===== src/rtl/captura_temperatura_ps2.sv =====
// captura_temperatura_ps2
// Keyboard temperature-entry stage placed after the PS/2 receiver. Collects one
// or two set-2 digit make codes, commits them on Enter as a 0..99 binary value
// and strobes temp_valid. Backspace drops the last digit, Esc drops the entry,
// and an idle entry is dropped after TIMEOUT_CYCLES with an entry_error pulse.
// Optional build macro: KEYPAD_DIGITS_EN (numeric keypad digits also accepted).
module captura_temperatura_ps2 #(
  parameter int TIMEOUT_W      = 28,
  parameter int TIMEOUT_CYCLES = 250_000_000
) (
  input  logic       i_clk,
  input  logic       i_reset,
  input  logic       i_rx_done_tick,
  input  logic [7:0] i_dout,
  output logic [6:0] o_temp,
  output logic       o_temp_valid,
  output logic       o_entry_active,
  output logic [1:0] o_digit_count,
  output logic       o_entry_error
);

  // State encoding equals the number of held digits, so digit_count is the state register.
  typedef enum logic [1:0] {
    S_IDLE = 2'd0,
    S_D1   = 2'd1,
    S_D2   = 2'd2
  } state_t;

  localparam logic [TIMEOUT_W-1:0] LP_CNT_LAST = TIMEOUT_W'(TIMEOUT_CYCLES - 1);
  localparam logic [7:0] LP_BREAK = 8'hF0;
  localparam logic [7:0] LP_EXT   = 8'hE0;
  localparam logic [7:0] LP_ENTER = 8'h5A;
  localparam logic [7:0] LP_BKSP  = 8'h66;
  localparam logic [7:0] LP_ESC   = 8'h76;

  // Maps a scan code to {is_digit, digit_value}.
  function automatic logic [4:0] f_digit(input logic [7:0] code);
    logic [4:0] res;
    case (code)
      8'h45:   res = {1'b1, 4'd0};
      8'h16:   res = {1'b1, 4'd1};
      8'h1E:   res = {1'b1, 4'd2};
      8'h26:   res = {1'b1, 4'd3};
      8'h25:   res = {1'b1, 4'd4};
      8'h2E:   res = {1'b1, 4'd5};
      8'h36:   res = {1'b1, 4'd6};
      8'h3D:   res = {1'b1, 4'd7};
      8'h3E:   res = {1'b1, 4'd8};
      8'h46:   res = {1'b1, 4'd9};
`ifdef KEYPAD_DIGITS_EN
      8'h70:   res = {1'b1, 4'd0};
      8'h69:   res = {1'b1, 4'd1};
      8'h72:   res = {1'b1, 4'd2};
      8'h7A:   res = {1'b1, 4'd3};
      8'h6B:   res = {1'b1, 4'd4};
      8'h73:   res = {1'b1, 4'd5};
      8'h74:   res = {1'b1, 4'd6};
      8'h6C:   res = {1'b1, 4'd7};
      8'h75:   res = {1'b1, 4'd8};
      8'h7D:   res = {1'b1, 4'd9};
`endif
      default: res = {1'b0, 4'd0};
    endcase
    return res;
  endfunction

  state_t               r_state;
  state_t               w_state_nxt;
  logic [3:0]           r_d_hi;
  logic [3:0]           w_d_hi_nxt;
  logic [3:0]           r_d_lo;
  logic [3:0]           w_d_lo_nxt;
  logic [TIMEOUT_W-1:0] r_cnt;
  logic [TIMEOUT_W-1:0] w_cnt_nxt;
  logic                 r_break;
  logic                 w_break_nxt;
  logic [6:0]           r_temp;
  logic [6:0]           w_temp_nxt;
  logic                 r_temp_valid;
  logic                 w_temp_valid_nxt;
  logic                 r_entry_error;
  logic                 w_entry_error_nxt;
  logic                 r_entry_active;

  logic                 w_make;
  logic [4:0]           w_digit_code;
  logic                 w_is_digit;
  logic                 w_is_enter;
  logic                 w_is_bksp;
  logic                 w_is_esc;
  logic                 w_key;
  logic [6:0]           w_hi_x8;
  logic [6:0]           w_hi_x2;
  logic [6:0]           w_value2;

  // A make code is any byte that is neither a prefix nor the byte following a break prefix.
  assign w_make       = i_rx_done_tick && (i_dout != LP_BREAK) && (i_dout != LP_EXT) && !r_break;
  assign w_digit_code = f_digit(i_dout);
  assign w_is_digit   = w_make && w_digit_code[4];
  assign w_is_enter   = w_make && (i_dout == LP_ENTER);
  assign w_is_bksp    = w_make && (i_dout == LP_BKSP);
  assign w_is_esc     = w_make && (i_dout == LP_ESC);
  assign w_key        = w_is_digit || w_is_enter || w_is_bksp || w_is_esc;

  // 10*d_hi built from shifts; 99 is the largest result so 7 bits never overflow.
  assign w_hi_x8  = {r_d_hi, 3'b000};
  assign w_hi_x2  = {2'b00, r_d_hi, 1'b0};
  assign w_value2 = w_hi_x8 + w_hi_x2 + {3'b000, r_d_lo};

  // Next-state, held digits, commit value, strobes and inactivity counter.
  always_comb begin
    w_state_nxt       = r_state;
    w_d_hi_nxt        = r_d_hi;
    w_d_lo_nxt        = r_d_lo;
    w_temp_nxt        = r_temp;
    w_temp_valid_nxt  = 1'b0;
    w_entry_error_nxt = 1'b0;
    w_break_nxt       = r_break;

    if (i_rx_done_tick) begin
      if (i_dout == LP_BREAK) begin
        w_break_nxt = 1'b1;
      end else begin
        w_break_nxt = 1'b0;
      end
    end else begin
      w_break_nxt = r_break;
    end

    if (w_key) begin
      case (r_state)
        S_IDLE: begin
          if (w_is_digit) begin
            w_d_hi_nxt  = w_digit_code[3:0];
            w_state_nxt = S_D1;
          end else if (w_is_enter) begin
            w_entry_error_nxt = 1'b1;
          end else begin
            w_state_nxt = S_IDLE;
          end
        end
        S_D1: begin
          if (w_is_digit) begin
            w_d_lo_nxt  = w_digit_code[3:0];
            w_state_nxt = S_D2;
          end else if (w_is_enter) begin
            w_temp_nxt       = {3'b000, r_d_hi};
            w_temp_valid_nxt = 1'b1;
            w_state_nxt      = S_IDLE;
          end else begin
            w_state_nxt = S_IDLE;
          end
        end
        S_D2: begin
          if (w_is_digit) begin
            w_entry_error_nxt = 1'b1;
          end else if (w_is_enter) begin
            w_temp_nxt       = w_value2;
            w_temp_valid_nxt = 1'b1;
            w_state_nxt      = S_IDLE;
          end else if (w_is_bksp) begin
            w_state_nxt = S_D1;
          end else begin
            w_state_nxt = S_IDLE;
          end
        end
        default: begin
          w_state_nxt = S_IDLE;
        end
      endcase
    end else if ((r_state != S_IDLE) && (r_cnt == LP_CNT_LAST)) begin
      w_state_nxt       = S_IDLE;
      w_entry_error_nxt = 1'b1;
    end else begin
      w_state_nxt = r_state;
    end

    // Counter restarts on every accepted key and whenever the entry is idle.
    w_cnt_nxt = (w_key || (w_state_nxt == S_IDLE)) ? {TIMEOUT_W{1'b0}}
                                                   : r_cnt + TIMEOUT_W'(1);
  end

  // State and output registers.
  always_ff @(posedge i_clk or posedge i_reset) begin
    if (i_reset) begin
      r_state        <= S_IDLE;
      r_d_hi         <= 4'd0;
      r_d_lo         <= 4'd0;
      r_cnt          <= {TIMEOUT_W{1'b0}};
      r_break        <= 1'b0;
      r_temp         <= 7'd0;
      r_temp_valid   <= 1'b0;
      r_entry_error  <= 1'b0;
      r_entry_active <= 1'b0;
    end else begin
      r_state        <= w_state_nxt;
      r_d_hi         <= w_d_hi_nxt;
      r_d_lo         <= w_d_lo_nxt;
      r_cnt          <= w_cnt_nxt;
      r_break        <= w_break_nxt;
      r_temp         <= w_temp_nxt;
      r_temp_valid   <= w_temp_valid_nxt;
      r_entry_error  <= w_entry_error_nxt;
      r_entry_active <= (w_state_nxt != S_IDLE);
    end
  end

  assign o_temp         = r_temp;
  assign o_temp_valid   = r_temp_valid;
  assign o_entry_error  = r_entry_error;
  assign o_entry_active = r_entry_active;
  assign o_digit_count  = r_state;

endmodule


===== config.mk =====
export PLATFORM = ihp-sg13g2
export DESIGN_NAME = captura_temperatura_ps2
export DESIGN_NICKNAME = d
export VERILOG_FILES = /design/src/rtl/captura_temperatura_ps2.sv
export SDC_FILE = /design/constraint.sdc
export NUM_CORES = 1
export LEC_CHECK = 0
export BUFFER_PORTS_ARGS = -buffer_cell sg13g2_buf_4
export CORE_ASPECT_RATIO = 0.6
export CORE_MARGIN = 25
export CORE_UTILIZATION = 45
export DETAILED_ROUTE_END_ITERATION = 10
export PLACE_DENSITY = 0.62
export SYNTH_ARGS = -nofsm -noshare
export SYNTH_HDL_FRONTEND = slang
export SYNTH_SLANG_ARGS = --single-unit

===== constraint.sdc =====
create_clock -name i_clk -period 1.9 [get_ports i_clk]
set_input_delay 0.095 -clock i_clk [delete_from_list [all_inputs] [get_ports i_clk]]
set_output_delay 0.095 -clock i_clk [all_outputs]
set_load 0.02 [all_outputs]

==> results of run 1 <==
through the flow:
step	setup WS (ps)	cell area, um2	hold WS, ps	std cells	util
finish	453	5890	80.6	386	0.531
global route	331	5890	75.0	386	0.531
CTS	442	5890	71.4	386	0.531
detailed placement	365	5640	262	370	0.509
global placement	419	5640	263	370	0.509
floorplan	662	5300	176	338	-
per-layer routing:
metal / vias to the layer above / wire [um]
Metal3: 12 / 4930
Metal1: 1279 / -
Metal5: - / 0
Metal4: 0 / 62
Metal2: 1069 / 3880
power by group through the flow:
stage | registers [mW] | clock network [mW] | logic [mW]
after floorplan | 1.51 | 0 | 0.198
after global placement | 1.50 | 0 | 0.269
after detailed placement | 1.49 | 0 | 0.270
after CTS | 1.48 | 0.638 | 0.271
after global routing | 1.49 | 0.683 | 0.304
final | 1.48 | 0.621 | 0.268
critical path, cell delays in order (launching register included):
cell             delay, ps
sg13g2_dfrbpq_1        220
sg13g2_and4_2          230
sg13g2_and4_1          240
sg13g2_nand3_1         130
sg13g2_nand3b_1        180
sg13g2_buf_2           150
sg13g2_buf_1           120
sg13g2_nor2_1           50
final timing paths:
kind,startpoint,end,slack [ps],cells after the start
max,r_cnt[0],r_cnt[1],450,7
min,i_rx_done_tick,r_break,80,2
max reg2reg,r_cnt[0],r_cnt[1],450,7
min reg2reg,o_temp[6],o_temp[6],280,2
max in group asynchronous,i_reset,r_cnt[20],1140,4
min in group asynchronous,i_reset,r_cnt[9],260,2
logic make-up (layout without fill, tap and decap cells):
family,after synthesis,count (layout)
XOR/XNOR,37,37
multiplexers,8,8
buffers and inverters,25,73
AO/OA/AOI/OAI,52,52
flip-flops,49,49
AND/OR/NAND/NOR,167,167
cell type report:
type                            instances  area (um2)
Timing Repair Buffer                   44         481
Multi-Input combinational cell        264        2690
Sequential cell                        49        2400
Inverter                               13        70.8
Clock buffer                            9         212
Clock inverter                          7        38.1
Fill cell                             617        5200
layout by cell type, fill, tap and decap left out, types with 12 or more instances in the layout:
cell type         n
sg13g2_a21oi_1   12
sg13g2_buf_1     21
sg13g2_nand3_1   13
sg13g2_nand2b_1  15
sg13g2_nor2_1    43
sg13g2_buf_4     22
sg13g2_xnor2_1   20
sg13g2_inv_1     20
sg13g2_nand2_1   32
sg13g2_xor2_1    17
sg13g2_dfrbpq_1  49
sg13g2_o21ai_1   26
flip-flops by register name, indices dropped and copies added (netlist names):
name            cells
o_entry_active      1
r_d_lo              4
r_cnt              28
o_entry_error       1
o_digit_count       2
r_break             1
o_temp_valid        1
r_d_hi              4
o_temp              7
==> impl_summary.md, run 1 <==
Clocking
The cell sitting at the root of the clock tree is a sg13g2_buf_8. The maximum clock insertion buffer count is 2. The number of hold buffers added after CTS is 0. The clock latency reported for the late side of the worst-skew pair is 170 ps. The clock buffer count from CTS is 9. In this run, post-CTS repair resized a total of 0 instances. The H-tree generated during clock tree synthesis spans 3 levels. After clock tree synthesis, the clock-pin slew on the worst setup and hold paths is 30 ps. The number of buffers inserted by post-CTS setup repair is 0. The CTS tree is done. The clock net in this run drives a total of 49 sinks.

Drt
The per-cell via count in the routed design is 6.11. For this run, design rule violations remaining after detail routing come to 0. The first detailed-routing pass ran for 4 iterations. The routed layout has 2360 vias. The remaining antenna violation count is 0. The violation count after the first detailed-route iteration is 101. The total wirelength of the detailed-routed design is 8.88 mm. Dividing the detail-routed wire length by the instance count gives 23.0 um.

Timing
Between clock sinks in the finished design, the worst skew comes to 2.41 ps. Setup repair after global routing left no endpoint under its margin. Setup violations remaining at the end of the flow were counted as 0.

The number of pins exceeding their max-slew limit in the final report is 0. At the pin with the least slew margin, the transition time is ~310 ps. The remaining max-slew budget at the tightest pin is 0.877. In the final timing run, aggregate negative setup slack is 0 ps. The timing-limited maximum frequency is between 600 and 700 MHz. The max-fanout violation count is 0. For the finished layout, the period the worst path requires is 1450 ps. The number of hold violations in the final report was 0. In the finished design, the share of the clock period the worst path needs comes to 0.761.

Yosys
Counting every instance in the synthesized netlist gives 338. The cell area that synthesis handed to floorplanning was 0.00530 mm2. The combinational family with the most area after synthesis is simple AND/OR/NAND/NOR gates. The sequential element share of the synthesized area is 0.453.

The multiplexer area fraction after synthesis is 0.0274. The fraction of synthesized cell area in xor and xnor cells is 0.101. The area share of the largest cell type after synthesis is 0.453.

The number of flip-flops and latches in the synthesized netlist is 49. In the synthesized netlist the dominant register cell turns out to be sg13g2_dfrbpq_1. For this run, the number of Yosys warnings is 1.

The fraction of the mapped netlist area in compound gates was 0.0971. In the post-synthesis netlist, the cell with the most instances is sg13g2_dfrbpq_1. The net count of the mapped netlist is 349. After synthesis, the cell types taking the most area are sg13g2_dfrbpq_1, sg13g2_nor2_1, sg13g2_xnor2_1. The simple-gate portion of the synthesized area is 0.281. A synthesized cell averages 15.7 um2. The distinct cell type count after synthesis is 32.

The biggest area consumer among synthesized cells is sg13g2_dfrbpq_1. Sorting the synthesized cells by how often they occur yields sg13g2_dfrbpq_1, sg13g2_nor2_1, sg13g2_nand2_1, sg13g2_o21ai_1, sg13g2_xnor2_1.

Power and ir drop
Of the total power, registers draw 0.625. The internal power consumption is approximately 1.9 mW. Dividing total power by cell area gives a power density of between 400 and 500 mW/mm2. The switching power as a share of total power is 0.193. Total power for the finished layout comes to approximately 2.4 mW.

The clock network fraction of design power is 0.262. The leakage power figure is 355 nW. The share of total power dissipated in combinational logic is 0.113.

The net switching power of the design is 456 uW. IR analysis of the VDD net gives a maximum drop of 12400 uV.

Die
The core region is between 0.01 and 0.015 mm2. The initial core utilization is 0.478. During I/O placement, the number of pins put on the boundary was 23.

The floorplan row count is 21. The floorplan die height is 134 um. The number of tap cells inserted is 0. In this run the horizontal extent of the chip is around 190 um.

The die area is between 0.02 and 0.03 mm2.

Setup path
For the worst setup path, the data arrival time is 1510 ps. STA classifies the critical path startpoint as a register. The critical path data required time is 1960 ps. The largest fanout on the critical path is 7. The type of element capturing the critical path is a register. The type of the worst setup path is reg2reg.

Job
Max-cap violations in this run came to 0.

Global routing
Metal2 is the most crowded layer. The number of global-route vias before repair is 2534. The number of antenna violations at the first check in global routing came to 0.

In the global route stage, Metal4 resource usage came out at 0. For this run, global-route usage on Metal3 was measured as 0.0982. The largest net degree at the start of global routing is 9. For this run, the total global-route usage over all layers was measured as 0.0502. Global routing finished with a remaining overflow of 0. The first-pass GRT wire length is 14.9 mm. The global routing Metal2 resource utilization is 0.103.

Cells and area
The number of diodes added for antenna fixing is 0. The count of nets after finishing is 392. In the final layout, the share of cells above drive strength 1 is 0.0984. Compared with the post-synthesis result, the final layout area differs by 11.1%.

Placed design
Detailed placement ended at an HPWL of 6.94 mm. The routability-driven placement congestion ratio is around 0.50. The count of port buffers added during placement is 22.

Min path
The class of the tightest hold or removal check is in2reg.

Run status
The flow ran to the end, and the final reports show no timing, DRC or antenna violations.
Power figures use the tool's default switching activity.
==> inputs of run 2 (changes only) <==
PLACE_DENSITY = 0.64   (was 0.62)
clock period = 1.3 ns   (was 1.9 ns; I/O delays follow)
==> run 2 against run 1 <==
Compared with the run above: first-iteration DRC count grew 51%; clock power is 47% higher; global-route usage is 0.38 points higher; critical path type unchanged; highest routed layer unchanged; fmax grew 16%; cell count grew 10%.
==> impl_summary.md, run 2 (synthesis results as in run 1) <==
Setup path
The largest fanout on the critical path is 4 (-3). The critical path data required time was 1360 ps (-600 ps). The startpoint type of the worst setup path is a register. The endpoint identified for the worst register-to-register timing path is r_cnt[23]. The flop-to-flop setup slack is 50 ps (-400 ps).

The critical register-to-register path startpoint is r_cnt[2]. The critical path endpoint is r_cnt[23]. STA classifies the critical path endpoint as a register. The critical path startpoint is r_cnt[2]. Traced cell by cell, the critical path runs through and4_2 -> nand4_1 -> buf_2 -> or4_1 -> nor3_2 -> xnor2_1 -> nor2_1. The buffers plus inverters on the worst setup path is 1 (-1). The largest individual stage delay along the critical path comes from the cell sg13g2_or4_1. The peak per-stage delay on the critical path came to 260 ps (+20 ps).

Broken down by cell family, the worst path's largest delay share belongs to simple AND/OR/NAND/NOR gates. The data arrival at the endpoint of the critical path came to 1310 ps (-200 ps). The count of cells along the worst register-to-register path is 7 (unchanged). The count of cell instances traversed by the critical path is 7 (unchanged). The type of the worst setup path is reg2reg.

Timing
The time the final worst path needs with I/O delays and setup is 1250 ps (-197 ps). The setup skew after layout came to 3.14 ps (+0.725 ps). The number of hold violations in the final report was 0 (unchanged). The count of endpoints failing setup in the final report is 0 (unchanged). The final clock period utilization by the worst path came to 0.961 (+0.200). The final worst setup slack was 50.6 ps (-403 ps).

The transition at the pin with the smallest max-transition slack is 246 ps (-63.2 ps). The timing-limited maximum frequency came to 800 MHz (+16%). The worst hold slack across all endpoints is 54.8 ps (-25.8 ps). The number of pins exceeding their max-slew limit in the final report is 0 (unchanged).

The remaining max-slew budget at the tightest pin is 0.902 (+0.0252). Setup repair after global routing could not meet its margin everywhere. The max-fanout violation count is 0 (unchanged).

Cells and area
In the layout the commonest cells are sg13g2_buf_1, sg13g2_dfrbpq_1, sg13g2_nor2_1, sg13g2_nand2_1, sg13g2_o21ai_1. The most common cell after layout, fill and taps aside is sg13g2_buf_1. The number of diodes added for antenna fixing was 0 (unchanged). The flip-flop count of the largest register after layout is 28 (unchanged).

r_cnt holds more flip-flops than any other register. The area of the multi-input gates is 0.00271 mm2 (+0.95%). The count of fill cells added during filler insertion came to 624 (+1.1%). The fraction of final layout cells sized beyond drive strength 1 is 0.136 (+0.0380). The area growth from synthesis to layout is 17.6%. The flip-flop and latch area was 0.00241 mm2 (+0.45%). The count of nets after finishing is 431 (+9.9%).

Job
The number of maximum-capacitance violations is 0 (unchanged).

Clocking
The clock latency reported for the late side of the worst-skew pair was 180 ps (about the same). The cell sitting at the root of the clock tree is a sg13g2_buf_8. The clock input transition at the sequential cells of the worst setup and hold paths was 30 ps (about the same). The number of hold buffers added after CTS is 0 (unchanged). TritonCTS built the clock tree. The number of levels the H-tree was split into is 3 (unchanged).

The clock buffer count from CTS is 9 (unchanged). The sink count of the clock tree is 49 (unchanged). The maximum clock insertion buffer count is 2 (unchanged).

Global routing
The overall global routing resource usage is 0.0540 (+0.00377). The number of antenna violations at the first check in global routing was 0 (unchanged). The largest net degree at the start of global routing is 9 (unchanged). The first-pass GRT wire length was 16.0 mm (+7.0%). The number of global-route vias before repair is 2682 (+5.8%). The sum of overflow across all layers after global routing came to 0 (unchanged).

Placed design
The half-perimeter wire length after placement is 7.72 mm (+11%). The count of port buffers added during placement is 22 (unchanged). The routability-driven placement congestion ratio came to 0.499 (about the same). The pre-CTS worst setup slack is -71.9 ps (-437 ps).

Power and ir drop
The leakage power figure is 331 nW (-6.7%). The power density over cell area was 566 mW/mm2 (+41%). The largest vdd supply drop came to 7750 uV (-38%).

Drt
The final routed wire length divided by cell count came to 22.9 um (-0.21%). The detailed-route via count is 2502 (+6.0%). The detailed-route DRC error count is 0 (unchanged).

The first-pass iteration count of the detailed router came to 4 (unchanged). The remaining antenna violation count is 0 (unchanged). The per-cell via count in the routed design is 5.89 (-3.7%). The total wirelength of the detailed-routed design is 9.75 mm (+9.9%). The violation count after the first detailed-route iteration is 153 (+51%).

Die
The number of tap cells inserted was 0 (unchanged). The floorplan core area was 0.0111 mm2 (unchanged). The initial core utilization came to 0.478 (unchanged).

The floorplan die height is 134 um (unchanged). The floorplan row count came to 21 (unchanged). The die outline width is 190 um (unchanged). The die area was 0.0255 mm2 (unchanged). The number of top-level pins is 23 (unchanged).

Min path
The class of the tightest hold or removal check is in2reg.

Run status
The flow ran to the end, and the final reports show no timing, DRC or antenna violations.
## run 2: metrics by stage
| stage | power [mW] | utilization | instance area [um2] | setup TNS (ps) | std cells |
|---|---|---|---|---|---|
| after detailed placement | 2.62 | 0.529 | 5870 | -251 | 399 |
| after global routing | 3.66 | 0.563 | 6240 | -87.4 | 425 |
| after global placement | 2.61 | 0.529 | 5870 | -58.6 | 399 |
| final | 3.53 | 0.563 | 6240 | 0 | 425 |
| after CTS | 3.52 | 0.555 | 6150 | 0 | 419 |
| after floorplan | 2.49 | - | 5300 | 0 | 338 |
## run 2: worst reg2reg max path, stage delays in order, from the launching register on
cell and delay [ps]:
sg13g2_dfrbpq_2 180, sg13g2_and4_2 200, sg13g2_nand4_1 100, sg13g2_buf_2 120, sg13g2_or4_1 260, sg13g2_nor3_2 110
sg13g2_xnor2_1 110, sg13g2_nor2_1 40
## run 2: final cells by class
class / count / share of cell area
clock inverters: 7 / 0.00611
clock buffers: 9 / 0.0340
repair buffers: 83 / 0.127
inverters: 13 / 0.0113
flip-flops and latches: 49 / 0.387
multi-input cells: 264 / 0.435
## run 2: worst min-delay path by stage
stage | depth (start not counted) | slack [ps] | end | from
finish | 2 | 50 | r_break | i_rx_done_tick
global route | 2 | 50 | r_break | i_rx_done_tick
CTS | 2 | 50 | r_break | i_rx_done_tick
detailed placement | 2 | 240 | r_break | i_rx_done_tick
global placement | 2 | 230 | r_break | i_rx_done_tick
floorplan | 1 | 150 | r_break | i_rx_done_tick
## run 2: per-layer routing
layer   global-route usage  vias to the layer above  routed length (um)
Metal5                   0                        -                   0
Metal4                   0                        0                 120
Metal3              0.0998                       26                5080
Metal2               0.118                     1117                4550
Metal1                   -                     1359                   -
## run 2: where the power goes
| part | internal, mW | total, mW | switching (mW) |
|---|---|---|---|
| Sequential | 2.13 | 2.15 | 0.0223 |
| Combinational | 0.181 | 0.467 | 0.286 |
| Clock | 0.525 | 0.911 | 0.385 |
## run 2: repair_timing
action | CTS | global route
setup endpoints to repair | 7 | 26
pin swaps | 4 | 11
setup buffers | 4 | 6
resized for setup | 0 | 12
==> inputs of run 3 (changes only) <==
CORE_UTILIZATION = 37   (was 45)
GPL_TIMING_DRIVEN = 0   (was not set)
PLACE_DENSITY = 0.54   (was 0.64)
==> run 3 against run 2 <==
Compared with the run above: wire length is 4.7% higher; power rose by 9.1%; clock skew is 1.4 ps lower; largest power group unchanged; first-iteration DRC count rose by 1.3%; combinational power is 65% higher; fmax down 0.70%; worst hold slack better by 2.9 ps.
==> impl_summary.md, run 3 (synthesis results as in run 1) <==
Run status
The run finished with clean final reports.

Setup path
The count of cells along the worst register-to-register path was 11 (+4). The critical path data required time is 1360 ps (about the same). The reg-to-reg critical path endpoint is r_cnt[25]. The critical register-to-register path startpoint is r_cnt[14]. The largest fanout on the critical path was 8 (+4). The data arrival at the endpoint of the critical path came to 1320 ps (about the same).

The startpoint type of the worst setup path is a register. The type of element capturing the critical path is a register. The flop-to-flop setup slack is 40 ps (about the same). The type of the worst setup path is reg2reg.

Clocking
The sink count of the clock tree is 49 (unchanged). The clock latency reported for the late side of the worst-skew pair came to 180 ps (about the same). The root buffer cell chosen for the clock tree is sg13g2_buf_8.

TritonCTS built the clock tree. The clock buffer count from CTS is 9 (unchanged). The clock input transition at the sequential cells of the worst setup and hold paths is 30 ps (about the same). The number of levels the H-tree was split into is 3 (unchanged). The maximum clock insertion buffer count is 2 (unchanged).

Timing
The max-fanout violation count is 0 (unchanged). The setup skew after layout is 1.69 ps (-1.45 ps). The total negative setup slack is 0 ps (unchanged). The count of endpoints failing setup in the final report is 0 (unchanged). The timing-limited maximum frequency is 795 MHz (-0.70%). The final clock period utilization by the worst path is 0.968 (+0.00677). The number of hold violations in the final report came to 0 (unchanged). The time the final worst path needs with I/O delays and setup is 1260 ps (+8.80 ps). The remaining max-slew budget at the tightest pin is 0.901 (about the same). Setup repair after global routing could not meet its margin everywhere. The number of pins exceeding their max-slew limit in the final report was 0 (unchanged). The transition at the pin with the smallest max-transition slack came to 247 ps (+1.07 ps). The final worst setup slack was 41.8 ps (-8.80 ps).

Drt
The final routed wire length divided by cell count is 24.1 um (+5.2%). The wire length on Metal2 was 4.90 mm (+7.7%). In this run the top signal layer used is Metal4. The detailed-route via count is 2489 (-0.52%). The total wirelength of the detailed-routed design is 10.2 mm (+4.7%). The remaining antenna violation count is 0 (unchanged). The Metal4 wire length was 46 um (-62%).

The routed length on Metal3 is 5.26 mm (+3.5%). The violation count after the first detailed-route iteration is 155 (+1.3%). The detailed-route DRC error count is 0 (unchanged). The per-cell via count in the routed design is 5.88 (about the same). The first-pass iteration count of the detailed router is 5 (+1).

Global routing
The number of antenna violations at the first check in global routing is 0 (unchanged). The largest net degree at the start of global routing was 9 (unchanged). The sum of overflow across all layers after global routing is 0 (unchanged).

The first-pass GRT wire length is 16.3 mm (+1.8%). The number of global-route vias before repair is 2652 (-1.1%). The overall global routing resource usage is 0.0486 (-0.00535).

Cells and area
The number of diodes added for antenna fixing came to 0 (unchanged). The library cell used most frequently in the layout, excluding fill and tap cells, is sg13g2_dfrbpq_1. The count of nets after finishing is 429 (-0.46%).

The final design utilization was 0.468 (-0.0950). r_cnt holds more flip-flops than any other register. The fraction of final layout cells sized beyond drive strength 1 is 0.213 (+0.0763).

The flip-flop count of the largest register after layout is 28 (unchanged). The top cell types in the final layout, fill and taps aside, are sg13g2_dfrbpq_1, sg13g2_buf_1, sg13g2_nor2_1, sg13g2_nand2_1, sg13g2_o21ai_1. The area growth from synthesis to layout is 23.2%.

Die
The floorplan row count is 24 (+14%). The number of tap cells inserted is 0 (unchanged). The number of top-level pins is 23 (unchanged).

The die area is 0.0292 mm2 (+15%). The die outline width was 205 um (+7.6%). The floorplan core area is 0.0140 mm2 (+26%).

The floorplan die height was 143 um (+6.4%). The initial core utilization is 0.379 (-0.0989).

Power and ir drop
The power density over cell area was 589 mW/mm2 (+4.1%). The leakage power figure came to 500 nW (+51%). The largest vdd supply drop is 6170 uV (-20%).

Job
The number of maximum-capacitance violations is 0 (unchanged).

Min path
The tightest min-delay check is of the in2reg type. The worst hold path cell count came to 2 (unchanged). The worst hold path begins at i_rx_done_tick. The worst hold path terminates at r_break.

Placed design
The pre-CTS worst setup slack came to -555 ps (-483 ps). The routability-driven placement congestion ratio is 0.482 (-3.3%). The half-perimeter wire length after placement is 7.62 mm (-1.3%). The count of port buffers added during placement came to 22 (unchanged).
run 3: changes by cell type in the layout (fill, tap and decap cells not counted), moves of 2 or more:
cell | previous run | this run
sg13g2_nor2_1 | 42 | 34
sg13g2_nand2_1 | 32 | 30
sg13g2_nand2_2 | 0 | 2
sg13g2_dfrbpq_1 | 43 | 40
sg13g2_buf_16 | 0 | 4
sg13g2_buf_1 | 50 | 35
sg13g2_nor2_2 | 4 | 12
sg13g2_buf_2 | 9 | 14
sg13g2_dfrbpq_2 | 6 | 9
sg13g2_nor4_1 | 4 | 1
sg13g2_nor4_2 | 1 | 4
sg13g2_buf_8 | 9 | 13
run 3: worst max path at each step:
stage                startpoint        end  slack (ps)  depth (start not counted)
3_5_place_dp          r_cnt[14]  r_cnt[23]        -550                         12
6_report              r_cnt[14]  r_cnt[25]          40                         11
3_3_place_gp            i_reset  o_temp[5]        -280                          2
5_1_grt               r_cnt[14]  r_cnt[25]         -40                         11
4_1_cts        o_digit_count[1]  r_cnt[23]           8                         12
2_1_floorplan          r_cnt[0]  r_cnt[18]          60                          6
run 3: per-stage QoR:
| step | hold WS, ps | std cells | power [mW] | cell area, um2 |
|---|---|---|---|---|
| floorplan | 146 | 338 | 2.49 | 5300 |
| global placement | 232 | 360 | 2.65 | 5620 |
| detailed placement | 245 | 382 | 2.68 | 5780 |
| CTS | 53.2 | 409 | 3.76 | 6280 |
| global route | 52.5 | 423 | 4.00 | 6540 |
| finish | 57.6 | 423 | 3.85 | 6540 |
run 3: cell type report:
type | instances | area, um2
multi-input cells | 264 | 2790
inverters | 13 | 72.6
plain buffers | 10 | 145
fillers | 838 | 7440
clock inverters | 7 | 38.1
flip-flops and latches | 49 | 2420
clock buffers | 9 | 212
repair buffers | 71 | 860
run 3: where the power goes:
group / switching [mW] / internal [mW]
combinational: 0.343 / 0.428
clock: 0.393 / 0.526
sequential: 0.0264 / 2.14
total: 0.762 / 3.09
run 3: worst max-delay path: stages, from the launching register on:
cell and delay [ps]:
sg13g2_dfrbpq_2 200, sg13g2_buf_8 80, sg13g2_nor4_2 80, sg13g2_nand4_1 140, sg13g2_nor3_2 120, sg13g2_nand3_1 100
sg13g2_nand3b_1 90, sg13g2_buf_8 90, sg13g2_buf_16 70, sg13g2_buf_16 70, sg13g2_buf_16 70, sg13g2_nor2_1 30
run 3: metal layers:
| layer | up-vias | global-route usage |
|---|---|---|
| Metal5 | - | 0 |
| Metal4 | 0 | 0 |
| Metal3 | 12 | 0.0914 |
| Metal2 | 1128 | 0.104 |
| Metal1 | 1349 | - |
run 3: repair_timing:
| action | CTS | global route |
|---|---|---|
| setup buffers | 12 | 15 |
| pin swaps | 12 | 20 |
| resized for setup | 25 | 32 |
| hold buffers | 0 | 0 |
| hold endpoints to repair | 0 | 0 |
| cloned | 0 | 0 |
| setup endpoints to repair | 36 | 31 |
